`config.mk`:
```
export PLATFORM = ihp-sg13g2
export DESIGN_NAME = icache_ctrl
export DESIGN_NICKNAME = d
export VERILOG_FILES = /design/src/rtl/icache_pkg.sv /design/src/rtl/icache_array.sv /design/src/rtl/icache_ctrl.sv
export SDC_FILE = /design/constraint.sdc
export NUM_CORES = 1
export LEC_CHECK = 0
export ABC_AREA = 1
export BUFFER_PORTS_ARGS = -buffer_cell sg13g2_buf_2
export CORE_MARGIN = 22
export CORE_UTILIZATION = 62
export DETAILED_ROUTE_END_ITERATION = 10
export PLACE_DENSITY = 0.89
export SYNTH_ARGS = -nofsm -noshare
export SYNTH_HDL_FRONTEND = slang
export SYNTH_SLANG_ARGS = --single-unit
```
`constraint.sdc`:
```
create_clock -name clk -period 6.1 [get_ports clk]
set_clock_uncertainty 0.05 [all_clocks]
set_input_delay 1.525 -clock clk [delete_from_list [all_inputs] [get_ports clk]]
set_output_delay 1.525 -clock clk [all_outputs]
set_load 0.02 [all_outputs]
```
`src/rtl/icache_pkg.sv`:
```
// rtl/icache_pkg.sv - shared types, widths and defaults for the instruction cache
package icache_pkg;

  localparam int ADDR_W = 16;
  localparam int DATA_W = 16;

  localparam int DEF_LINES = 8;
  localparam int DEF_WORDS = 4;
  localparam logic [DATA_W-1:0] DEF_NOP_INSTR = 16'h0000;

  typedef enum logic [0:0] {
    ST_IDLE = 1'b0,
    ST_FILL = 1'b1
  } state_t;

  function automatic int off_width(input int words);
    return $clog2(words);
  endfunction

  function automatic int idx_width(input int lines);
    return $clog2(lines);
  endfunction

  function automatic int tag_width(input int lines, input int words);
    return ADDR_W - $clog2(lines) - $clog2(words);
  endfunction

  localparam int DEF_OFF_W = off_width(DEF_WORDS);
  localparam int DEF_IDX_W = idx_width(DEF_LINES);
  localparam int DEF_TAG_W = tag_width(DEF_LINES, DEF_WORDS);

endpackage

```
`src/rtl/icache_array.sv`:
```
// rtl/icache_array.sv - valid/tag/data storage, async read, sync write, clear-all
module icache_array
  import icache_pkg::*;
#(
  parameter int LINES = DEF_LINES,
  parameter int WORDS = DEF_WORDS,
  parameter int IDX_W = DEF_IDX_W,
  parameter int OFF_W = DEF_OFF_W,
  parameter int TAG_W = DEF_TAG_W
) (
  input  logic              clk,
  input  logic              rst_n,
  input  logic [IDX_W-1:0]  rd_idx,
  input  logic [OFF_W-1:0]  rd_off,
  output logic              rd_valid,
  output logic [TAG_W-1:0]  rd_tag,
  output logic [DATA_W-1:0] rd_data,
  input  logic              wr_en,
  input  logic              wr_last,
  input  logic [IDX_W-1:0]  wr_idx,
  input  logic [OFF_W-1:0]  wr_off,
  input  logic [TAG_W-1:0]  wr_tag,
  input  logic [DATA_W-1:0] wr_data,
  input  logic              clr_all
);

  logic [LINES-1:0]  valid_q;
  logic [TAG_W-1:0]  tag_mem  [LINES];
  logic [DATA_W-1:0] data_mem [LINES][WORDS];

  assign rd_valid = valid_q[rd_idx];
  assign rd_tag   = tag_mem[rd_idx];
  assign rd_data  = data_mem[rd_idx][rd_off];

  // Valid bits: a line is invalid while it is being refilled and valid only after its last word lands
  always_ff @(posedge clk or negedge rst_n) begin
    if (!rst_n) begin
      valid_q <= '0;
    end else if (clr_all) begin
      valid_q <= '0;
    end else if (wr_en) begin
      valid_q[wr_idx] <= wr_last;
    end
  end

  // Tag and data arrays are not reset; the valid bit guards them
  always_ff @(posedge clk) begin
    if (wr_en) begin
      tag_mem[wr_idx]          <= wr_tag;
      data_mem[wr_idx][wr_off] <= wr_data;
    end
  end

endmodule

```
`src/rtl/icache_ctrl.sv`:
```
// rtl/icache_ctrl.sv - direct-mapped icache with refill FSM; ICACHE_STATS_EN adds hit/miss counters
module icache_ctrl
  import icache_pkg::*;
#(
  parameter int                LINES     = DEF_LINES,
  parameter int                WORDS     = DEF_WORDS,
  parameter logic [DATA_W-1:0] NOP_INSTR = DEF_NOP_INSTR
) (
  input  logic        clk,
  input  logic        rst_n,
  input  logic [15:0] pc_in,
  input  logic        fetch_en,
  input  logic        inv,
  output logic [15:0] instr,
  output logic        stall,
  output logic        mem_req,
  output logic [15:0] mem_addr,
  input  logic        mem_valid,
  input  logic [15:0] mem_rdata
`ifdef ICACHE_STATS_EN
  ,
  output logic [15:0] hit_cnt,
  output logic [15:0] miss_cnt
`endif
);

  localparam int OFF_W  = off_width(WORDS);
  localparam int IDX_W  = idx_width(LINES);
  localparam int TAG_W  = tag_width(LINES, WORDS);
  localparam int LINE_W = TAG_W + IDX_W;
  localparam logic [OFF_W-1:0] LAST_OFF = OFF_W'(WORDS - 1);

  logic [OFF_W-1:0]  pc_off;
  logic [IDX_W-1:0]  pc_idx;
  logic [TAG_W-1:0]  pc_tag;

  state_t            state_q, state_d;
  logic [OFF_W-1:0]  cnt_q, cnt_d;
  logic [LINE_W-1:0] line_q, line_d;

  logic              rd_valid;
  logic [TAG_W-1:0]  rd_tag;
  logic [DATA_W-1:0] rd_data;
  logic              hit;
  logic              wr_en;
  logic              wr_last;
  logic              clr_all;

  assign pc_off = pc_in[OFF_W-1:0];
  assign pc_idx = pc_in[OFF_W +: IDX_W];
  assign pc_tag = pc_in[ADDR_W-1 -: TAG_W];

  assign hit = fetch_en && rd_valid && (rd_tag == pc_tag) && (state_q == ST_IDLE);

  // The line being filled is held as {tag, index}; the word counter supplies the offset
  assign mem_addr = {line_q, cnt_q};

  icache_array #(
    .LINES (LINES),
    .WORDS (WORDS),
    .IDX_W (IDX_W),
    .OFF_W (OFF_W),
    .TAG_W (TAG_W)
  ) u_array (
    .clk      (clk),
    .rst_n    (rst_n),
    .rd_idx   (pc_idx),
    .rd_off   (pc_off),
    .rd_valid (rd_valid),
    .rd_tag   (rd_tag),
    .rd_data  (rd_data),
    .wr_en    (wr_en),
    .wr_last  (wr_last),
    .wr_idx   (line_q[IDX_W-1:0]),
    .wr_off   (cnt_q),
    .wr_tag   (line_q[LINE_W-1 -: TAG_W]),
    .wr_data  (mem_rdata),
    .clr_all  (clr_all)
  );

  // State, fill line and word counter registers; reset drops mem_req at once via state_q
  always_ff @(posedge clk or negedge rst_n) begin
    if (!rst_n) begin
      state_q <= ST_IDLE;
      cnt_q   <= '0;
      line_q  <= '0;
    end else begin
      state_q <= state_d;
      cnt_q   <= cnt_d;
      line_q  <= line_d;
    end
  end

  // Next state and outputs; inv wins over both a new miss and a word arriving in FILL
  always_comb begin
    state_d = state_q;
    cnt_d   = cnt_q;
    line_d  = line_q;
    wr_en   = 1'b0;
    wr_last = 1'b0;
    clr_all = 1'b0;
    mem_req = (state_q == ST_FILL);
    stall   = (state_q == ST_FILL) || (fetch_en && !hit);
    instr   = hit ? rd_data : NOP_INSTR;
    case (state_q)
      ST_IDLE: begin
        if (inv) begin
          clr_all = 1'b1;
        end else if (fetch_en && !hit) begin
          state_d = ST_FILL;
          cnt_d   = '0;
          line_d  = {pc_tag, pc_idx};
        end
      end
      ST_FILL: begin
        if (inv) begin
          clr_all = 1'b1;
          state_d = ST_IDLE;
        end else if (mem_valid) begin
          wr_en = 1'b1;
          cnt_d = cnt_q + 1'b1;
          if (cnt_q == LAST_OFF) begin
            wr_last = 1'b1;
            state_d = ST_IDLE;
          end
        end
      end
      default: state_d = ST_IDLE;
    endcase
  end

`ifdef ICACHE_STATS_EN
  logic [15:0] hit_cnt_q;
  logic [15:0] miss_cnt_q;

  assign hit_cnt  = hit_cnt_q;
  assign miss_cnt = miss_cnt_q;

  // Saturating hit/miss counters; a miss is counted once, on the IDLE to FILL step
  always_ff @(posedge clk or negedge rst_n) begin
    if (!rst_n) begin
      hit_cnt_q  <= '0;
      miss_cnt_q <= '0;
    end else begin
      if (hit && (hit_cnt_q != 16'hFFFF)) begin
        hit_cnt_q <= hit_cnt_q + 16'd1;
      end
      if ((state_q == ST_IDLE) && (state_d == ST_FILL) && (miss_cnt_q != 16'hFFFF)) begin
        miss_cnt_q <= miss_cnt_q + 16'd1;
      end
    end
  end
`endif

endmodule

```
==> flow_summary_export.csv, run 1 <==
group,metric,value,unit
final_layout,final_cell_mix,"798 x nand2_1, 765 x o21ai_1, 625 x dfrbpq_1",
sta,fin_tns_setup,0,ns
worst_setup_path,path_max_fanout,8,
placement,finalWeightedCongestion,0.495,
sta,rsz0062_at_grt,"no",
worst_setup_path,worst-endpoint-required,4.53,ns
final_layout,final_common_cell,"nand2_1",
clock_tree,cts_buffer_depth,3,
sta,maxSlewHeadroom,85.8,%
clock_tree,cts_buffers,96,
global_routing,grt_pass1_vias,25900,
synth,yosys-top-cells-area,"dfrbpq_1 55%, o21ai_1 12%, nand2_1 10%",
floorplanning,pin_count,71,
synth,synth_area_leader_cell,"dfrbpq_1",
floorplanning,nWellTaps,0,
power_and_ir_drop,p_clk_share,32.0,%
worst_setup_path,worstPathArrival,4.05,ns
sta,postLayoutSetupSlackWorst,0.479,ns
detailed_routing,vias,27100,
clock_tree,root_buffer,"buf_16",
synth,synth_warnings,1,
floorplanning,initial_core_util,62.6,%
sta,fin_crit_sh,92.1,%
detailed_routing,drtIter0Drc,1946,
detailed_routing,route.detailed.drc,0,
synth,synth.cell_area,56200,um^2
clock_tree,cts_sinks,625,
worst_setup_path,reg2reg_from,"mem_req",
sta,fmax,178,MHz
worst_setup_path,start_kind,"input pin",
synth,ys_ff_latch,625,
clock_tree,post-cts-setup-buffers,0,
global_routing,grt_pass1_wl,178000,um
placement,hpwl,85300,um
final_layout,nets,4477,
clock_tree,worstSkewPairLatency,0.33,ns
power_and_ir_drop,p_switching,2000,uW
power_and_ir_drop,ir_drop,4.08,mV
power_and_ir_drop,p_leak,1.95,uW
synth,syn-instance-count,3591,
final_layout,fillers,3932,
power_and_ir_drop,powerDensity,170,nW/um^2
placement,dp_slack,0.546,ns
detailed_routing,routed_wl,115000,um
floorplanning,die-area,119000,um^2
global_routing,grt_max_degree,17,
sta,slew_violations,0,
worst_setup_path,startpoint,"pc_in[4]",
final_layout,area_delta_synth_final,15.8,%
clock_tree,htree_levels,4,
power_and_ir_drop,comb_power_share,8.6,%
global_routing,gr-usage-all-layers,12.5,%
final_layout,antenna_cells,0,
worst_setup_path,critical_path.max_stage_delay,0.22,ns
detailed_routing,first_pass_iters,7,
clock_tree,cts_tree,"built",
worst_hold_path,min_path_type,"reg2reg",
sta,worst_pin_slew,0.356,ns
synth,yosysUniqueCellTypes,32,
job,max-cap-violations,0,
sta,setup_violations,0,
power_and_ir_drop,seq_power_share,59.4,%
worst_setup_path,path_cells,"buf_2 > buf_1 > buf_1 > buf_1 > buf_1 > buf_1 > buf_1 > buf_1 > buf_1 > nor2_1 > a21oi_1 > a21oi_1 > o21ai_1 > nand3_1 > nand3_1 > nand2_1 > nor2_2 > buf_2",
detailed_routing,viasPerCell,6.10,
global_routing,grt_overflow_total,0,
power_and_ir_drop,p_int,9050,uW
final_layout,drive_above_1_share,4.82,%
floorplanning,coreArea,89700,um^2
synth,ys_seq_area_share,54.5,%
floorplanning,placement_rows,79,
clock_tree,path_clk_slew,0.02,ns
clock_tree,cts_hold_buf,0,
detailed_routing,ant_nets,0,
worst_setup_path,cpMostUsedCell,"buf_1",
worst_setup_path,cp_slowest_cell,"buf_1",
global_routing,antenna_found_initial,0,
status,violations,"max-fanout violations",
power_and_ir_drop,swShare,18.1,%
detailed_routing,wl_per_cell,25.9,um
worst_setup_path,setup.worst_path.end_class,"output port",
synth,netlist.area_leader.share,54.5,%
sta,drv_fanout,1,
sta,hold_viol_final,0,
worst_setup_path,cp_top_family,"buffers and inverters",
synth,avgSynthCellArea,15.6,um^2
worst_setup_path,worstSetupPathType,"in2out",
floorplanning,dieWidth,345,um
placement,port_buffers,70,
sta,min_period,5.62,ns
worst_setup_path,path_buf_inv,10,
clock_tree,cts_resized,0,
worst_hold_path,min_from,"u_array.data_mem[4][60]",
floorplanning,fp.dieH,345,um
status,status,"finished with violations",
==> final cells by class <==
type                            count  area [um^2]  area share [%]
Multi-Input combinational cell   2403        20600            31.7
Inverter                          221         1250            1.93
Tie cell                          600         4350            6.70
Clock buffer                       98         4450            6.84
Timing Repair Buffer              493         3720            5.72
Clock inverter                      1         5.44         0.00837
Sequential cell                   625        30600            47.1
==> path summary, 6_finish.rpt <==
| kind | endpoint | slack (ns) | cells after the start |
|---|---|---|---|
| min reg2reg | u_array.data_mem[4][60] | 0.24 | 2 |
| max in group asynchronous | u_array.valid_q[1] | 4.14 | 3 |
| min in group asynchronous | line_q[8] | 1.36 | 1 |
| min | u_array.data_mem[4][60] | 0.24 | 2 |
| max | instr[8] | 0.48 | 18 |
| max reg2reg | u_array.data_mem[3][23] | 3.86 | 12 |
==> state kept, by name (all words and copies together) (netlist names) <==
signal,flops
u_array.data_mem,512
u_array.tag_mem,88
line_q,14
u_array.valid_q,8
cnt_q,2
mem_req,1
==> worst min-delay path, cell delays in order (launching register included) <==
cell and delay (ns):
dfrbpq_1 0.17, nand2_1 0.04, o21ai_1 0.04
==> synthesized netlist by cell type <==
library cell / instances
buf_1: 140
buf_2: 119
nand2b_1: 179
a22oi_1: 15
nand4_1: 2
inv_16: 1
inv_1: 217
and2_1: 7
nor2b_1: 4
a21oi_1: 222
nor4_1: 1
o21ai_1: 765
dfrbpq_1: 625
nand2_1: 798
nand3_1: 281
nand2_2: 19
buf_4: 59
a21o_1: 31
nand2b_2: 2
inv_2: 1
mux2_1: 2
inv_4: 1
nor3_1: 19
nor2_2: 13
nor2_1: 27
inv_8: 1
tiehi: 1
nand3b_1: 7
buf_8: 15
buf_16: 8
a21oi_2: 1
a221oi_1: 8
==> per-stage QoR <==
stage	hold slack [ns]	std cells	util [%]	total power (uW)	instance area (um^2)
finish	0.236	4441	72.4	11000	65000
global route	0.246	4441	72.4	11300	65000
CTS	0.236	4441	72.4	11000	65000
detailed placement	0.228	4342	67.5	7510	60600
global placement	0.224	4342	67.5	7450	60600
floorplan	0.215	4190	-	7240	60500
==> metal layers <==
layer / GRT usage, % / up-vias / routed length [um]
Metal1: - / 13400 / -
Metal2: 32.3 / 12300 / 58300
Metal3: 18.5 / 1306 / 48200
Metal4: 0.582 / 14 / 8610
Metal5: 0 / - / 91
==> power by group through the flow <==
stage	combinational (uW)	clock [uW]	sequential, uW
CTS	927	3540	6560
global route	1060	3680	6600
finish	948	3540	6560
floorplan	705	0	6530
detailed placement	908	0	6600
global placement	865	0	6580
==> cells by family (layout without fill, tap and decap cells) <==
| family | count (synthesis) | count (layout) | synth area share, % |
|---|---|---|---|
| flip-flops | 625 | 625 | 54.5 |
| AND/OR/NAND/NOR | 1359 | 1359 | 19.5 |
| other | 1 | 600 | 0.0129 |
| multiplexers | 2 | 2 | 0.0646 |
| buffers and inverters | 562 | 813 | 8.76 |
| AO/OA/AOI/OAI | 1042 | 1042 | 17.2 |
Power figures use the tool's default switching activity.
==> inputs of run 2 (changes only) <==
- REMOVE_ABC_BUFFERS: not set -> 1
==> run 2 against run 1 <==
  * The flow still finishes with violations (max-fanout violations)
  * Worst setup slack better by 0.022 ns
  * Count of clock-buffer cells in the layout unchanged
  * Non-clock buffer count is the same
  * Largest power group unchanged
  * Combinational power about the same
  * Maximum frequency increased by 0.39%
  * Register-to-register slack worse by 0.18 ns
  * Cell area about the same
  * Hold slack worse by 0.0013 ns
  * Global-route usage shrank 0.18 points
==> flow_summary_export.csv, run 2 (synthesis gave the netlist of run 1 again) <==
group,metric,value,unit
clock_tree,path_clk_slew,0.02,ns
floorplanning,placement_rows,79,
final_layout,regMostFlops,"u_array.data_mem",
worst_setup_path,cpMostUsedCell,"buf_1",
final_layout,drive_above_1_share,4.73,%
final_layout,largestRegisters,"u_array.data_mem: 512 flops, u_array.tag_mem: 88 flops, line_q: 14 flops",
power_and_ir_drop,p_leak,1.96,uW
power_and_ir_drop,powerDensity,170,nW/um^2
placement,port_buffers,70,
sta,maxSlewHeadroom,81.6,%
detailed_routing,drtIter0Drc,2036,
floorplanning,dieWidth,345,um
final_layout,largest_register_ffs,512,
clock_tree,root_buffer,"buf_16",
final_layout,instances_no_fill,4441,
placement,dpl_cell_area,60500,um^2
sta,setup_violations,0,
sta,worst_pin_slew,0.461,ns
worst_setup_path,path_buf_inv,9,
status,status,"finished with violations",
sta,fin_tns_setup,0,ns
power_and_ir_drop,p_total,11000,uW
final_layout,final_common_cell,"nand2_1",
sta,hold_viol_final,0,
detailed_routing,wl_per_cell,25.6,um
detailed_routing,vias,27300,
job,max-cap-violations,0,
floorplanning,pin_count,71,
detailed_routing,viasPerCell,6.15,
final_layout,final_cell_mix,"798 x nand2_1, 765 x o21ai_1, 625 x dfrbpq_1",
final_layout,antenna_cells,0,
clock_tree,worstSkewPairLatency,0.33,ns
final_layout,area_delta_synth_final,15.7,%
clock_tree,cts_sinks,625,
floorplanning,die-area,119000,um^2
floorplanning,initial_core_util,62.6,%
clock_tree,htree_levels,4,
sta,min_period,5.60,ns
worst_setup_path,path_cells,"buf_2 > buf_1 > buf_1 > buf_1 > buf_2 > buf_1 > buf_1 > buf_1 > a21oi_1 > a221oi_1 > nor2_1 > a22oi_1 > a21oi_1 > nor2_1 > buf_2",
status,violations,"max-fanout violations",
final_layout,finish.utilization,72.4,%
floorplanning,fp.dieH,345,um
floorplanning,coreArea,89700,um^2
sta,drv_fanout,1,
placement,dp.cells,4342,
detailed_routing,route.detailed.drc,0,
global_routing,gr-usage-all-layers,12.3,%
detailed_routing,ant_nets,0,
worst_setup_path,worstPathArrival,4.02,ns
worst_hold_path,min_path_type,"reg2reg",
global_routing,grt_overflow_total,0,
clock_tree,cts_buffer_depth,3,
clock_tree,cts_buffers,96,
final_layout,stdcell_area,65000,um^2
detailed_routing,routed_wl,114000,um
floorplanning,nWellTaps,0,
sta,rsz0062_at_grt,"no",
worst_setup_path,cp_slowest_cell,"buf_1",
placement,finalWeightedCongestion,0.496,
worst_setup_path,setup.worst_path.end_class,"output port",
clock_tree,cts_tree,"built",
placement,hpwl,84400,um
clock_tree,cts_resized,0,
worst_setup_path,path_max_fanout,8,
detailed_routing,first_pass_iters,5,
clock_tree,post-cts-setup-buffers,0,
global_routing,antenna_found_initial,0,
worst_setup_path,worstSetupPathType,"in2out",
global_routing,grt_max_degree,17,
worst_setup_path,critical_path.max_stage_delay,0.31,ns
sta,fmax,179,MHz
worst_setup_path,start_kind,"input pin",
sta,fin_crit_sh,91.8,%
worst_setup_path,worst-endpoint-required,4.53,ns
clock_tree,cts_hold_buf,0,
final_layout,nets,4477,
worst_setup_path,cp_top_family,"buffers and inverters",
global_routing,grt_pass1_vias,25800,
sta,slew_violations,0,
global_routing,grt_pass1_wl,176000,um
power_and_ir_drop,ir_drop,6.80,mV
==> run 2: cell types whose count changed in the layout (fill, tap and decap cells not counted) <==
cell | previous run | this run
buf_1 | 416 | 420
buf_2 | 77 | 73
==> run 2: path summary, 6_finish.rpt <==
check / start / to / slack, ns / depth (start not counted)
max: pc_in[4] / instr[1] / 0.50 / 15
max in group asynchronous: rst_n / cnt_q[1] / 4.10 / 3
max reg2reg: mem_req / u_array.data_mem[7][1] / 3.68 / 13
min in group asynchronous: rst_n / line_q[7] / 1.34 / 1
min reg2reg: u_array.data_mem[0][35] / u_array.data_mem[0][35] / 0.23 / 2
min: u_array.data_mem[0][35] / u_array.data_mem[0][35] / 0.23 / 2
==> run 2: report_power, final <==
group	internal, uW	total (uW)	switching (uW)
Sequential	6350	6560	208
Combinational	362	950	587
Clock	2330	3530	1200
==> run 2: area by class of cell <==
class	count	area, um^2
clock inverter	1	5.44
inverter	221	1250
tie	600	4350
sequential	625	30600
fill	3884	24700
clock buffer	98	4450
timing repair buffer	493	3710
multi-input combinational	2403	20600
==> run 2: worst register-to-register path, stage delays in order, from the launching register on <==
cell      delay [ns]
dfrbpq_1        0.26
inv_1           0.09
nor2_1          0.11
nand2_2         0.13
inv_4           0.06
nand2_1         0.21
inv_1           0.16
nand2_1         0.25
buf_1           0.21
buf_1           0.14
buf_1           0.15
buf_1           0.15
buf_1           0.17
o21ai_1         0.13
==> run 2: routing by layer <==
metal	routed length [um]	track usage (%)	vias to the layer above
Metal1	-	-	13400
Metal2	57100	31.6	12500
Metal3	46300	17.9	1398
Metal4	10400	1.38	19
Metal5	86	0	-
==> run 2: per-stage QoR <==
step	hold WS (ns)	setup slack, ns
floorplan	0.216	1.23
detailed placement	0.229	0.613
global route	0.246	0.304
finish	0.234	0.501
global placement	0.224	0.749
CTS	0.236	0.535
==> inputs of run 3 (changes only) <==
- PLACE_DENSITY: 0.89 -> 0.94
==> run 3 against run 2 <==
  * The flow still finishes with violations (max-fanout violations)
  * Cell area barely moved
  * Worst setup slack got worse by 0.081 ns
  * Sequential cell count did not move
  * Non-clock buffer count rose by 1
  * Clock power rose by 1%
  * Sequential share of layout area barely moved
  * Routed wire length rose by 8.1%
  * Critical path type unchanged
  * Highest routed layer unchanged
==> flow_summary_export.csv, run 3 (synthesis gave the netlist of run 1 again) <==
group,metric,value,unit
detailed_routing,ant_nets,0,
detailed_routing,drtIter0Drc,2646,
sta,rsz0062_at_grt,"no",
clock_tree,cts_tree,"built",
sta,fin_tns_setup,0,ns
sta,min_period,5.68,ns
detailed_routing,top_layer,"Metal5",
detailed_routing,first_pass_iters,5,
worst_setup_path,worstSetupPathType,"in2out",
worst_setup_path,cp_slowest_cell,"buf_1",
power_and_ir_drop,powerDensity,171,nW/um^2
final_layout,drive_above_1_share,4.73,%
power_and_ir_drop,seq_power_share,59.1,%
sta,hold_viol_final,0,
floorplanning,dieWidth,345,um
placement,dpl_cell_area,60600,um^2
placement,port_buffers,70,
final_layout,area_delta_synth_final,15.8,%
worst_setup_path,setup.worst_path.end_class,"output port",
sta,worst_pin_slew,0.560,ns
clock_tree,cts_sinks,625,
placement,hpwl,85600,um
power_and_ir_drop,swShare,18.5,%
power_and_ir_drop,ir_drop,5.58,mV
job,max-cap-violations,0,
clock_tree,cts_buffers,96,
floorplanning,fp.dieH,345,um
worst_setup_path,cpMostUsedCell,"buf_1",
clock_tree,cts_resized,0,
worst_setup_path,worstPathArrival,4.11,ns
clock_tree,post-cts-setup-buffers,0,
clock_tree,cts_buffer_depth,3,
power_and_ir_drop,p_switching,2060,uW
sta,fmax,176,MHz
floorplanning,placement_rows,79,
detailed_routing,route.detailed.drc,0,
global_routing,gr-usage-all-layers,13.3,%
clock_tree,cts_hold_buf,0,
clock_tree,htree_levels,4,
final_layout,final_cell_mix,"798 x nand2_1, 765 x o21ai_1, 625 x dfrbpq_1",
detailed_routing,wl_per_cell,27.7,um
status,violations,"max-fanout violations",
detailed_routing,routed_wl,123000,um
detailed_routing,route.metal3.wl,48700,um
global_routing,grt_max_degree,17,
final_layout,stdcell_area,65000,um^2
global_routing,grt_pass1_vias,26800,
sta,fin_hold_ws,0.237,ns
final_layout,antenna_cells,0,
global_routing,antenna_found_initial,0,
sta,setup_violations,0,
global_routing,grt_pass1_wl,189000,um
worst_setup_path,start_kind,"input pin",
floorplanning,initial_core_util,62.6,%
detailed_routing,viasPerCell,6.41,
sta,fin_crit_sh,93.1,%
final_layout,largestRegisters,"u_array.data_mem: 512 flops, u_array.tag_mem: 88 flops, line_q: 14 flops",
power_and_ir_drop,p_total,11100,uW
detailed_routing,dr_wl_metal4,13900,um
clock_tree,root_buffer,"buf_16",
floorplanning,pin_count,71,
sta,maxSlewHeadroom,77.7,%
global_routing,grt_overflow_total,0,
worst_hold_path,min_path_type,"reg2reg",
worst_setup_path,worst-endpoint-required,4.53,ns
worst_setup_path,path_max_fanout,8,
status,status,"finished with violations",
clock_tree,path_clk_slew,0.02,ns
detailed_routing,vias,28500,
worst_setup_path,critical_path.max_stage_delay,0.31,ns
final_layout,final_common_cell,"nand2_1",
placement,finalWeightedCongestion,0.505,
final_layout,regMostFlops,"u_array.data_mem",
floorplanning,nWellTaps,0,
final_layout,nets,4478,
final_layout,finish.utilization,72.5,%
power_and_ir_drop,p_int,9050,uW
clock_tree,worstSkewPairLatency,0.34,ns
sta,drv_fanout,1,
final_layout,largest_register_ffs,512,
floorplanning,coreArea,89700,um^2
power_and_ir_drop,p_clk_share,32.1,%
detailed_routing,drt-metal2-wl,60300,um
floorplanning,die-area,119000,um^2
worst_setup_path,path_cells,"buf_2 > buf_1 > buf_1 > buf_1 > buf_1 > buf_1 > buf_1 > buf_1 > a21oi_1 > a221oi_1 > nor2_1 > a22oi_1 > a21oi_1 > nor2_2 > buf_2",
sta,slew_violations,0,
power_and_ir_drop,comb_power_share,8.8,%
power_and_ir_drop,p_leak,2.00,uW
-- run 3: cell count changes in the layout (fill, tap and decap cells not counted) --
cell	before	now
buf_1	420	421
buf_2	73	72
buf_8	0	1
-- run 3: critical path, delay by kind of cell --
kind / cells / cell delay, ns
buf+inv: 9 / 1.81
compound gates: 4 / 0.55
simple gates: 2 / 0.19
-- run 3: power by group through the flow --
stage / logic, uW / registers (uW) / clock network [uW]
floorplan: 626 / 6530 / 0
global placement: 872 / 6580 / 0
detailed placement: 922 / 6600 / 0
CTS: 951 / 6560 / 3560
global route: 1090 / 6600 / 3700
finish: 977 / 6570 / 3570
-- run 3: final timing paths --
check | start | endpoint | slack (ns) | cells past startpoint
max | pc_in[4] | instr[7] | 0.42 | 15
min | u_array.tag_mem[0][8] | u_array.tag_mem[0][8] | 0.24 | 2
min in group asynchronous | rst_n | line_q[7] | 1.35 | 1
min reg2reg | u_array.tag_mem[0][8] | u_array.tag_mem[0][8] | 0.24 | 2
max in group asynchronous | rst_n | cnt_q[1] | 4.08 | 3
max reg2reg | mem_req | u_array.data_mem[3][37] | 3.74 | 13
-- run 3: final cells by class --
cell class                 count  area, um^2
sequential                   625       30600
fill                        3664       24700
multi-input combinational   2403       20600
clock buffer                  98        4450
tie                          600        4350
timing repair buffer         494        3730
inverter                     221        1250
clock inverter                 1        5.44
-- run 3: metrics by stage --
stage / setup slack, ns / std cells
3_5_place_dp: 0.596 / 4343
4_1_cts: 0.463 / 4442
5_1_grt: 0.262 / 4442
2_1_floorplan: 1.23 / 3849
3_3_place_gp: 0.660 / 4343
6_report: 0.419 / 4442
-- run 3: layer usage --
| metal | vias to the layer above | track usage [%] |
|---|---|---|
| Metal3 | 1930 | 18.7 |
| Metal5 | - | 0 |
| Metal4 | 25 | 1.74 |
| Metal1 | 13400 | - |
| Metal2 | 13100 | 34.7 |
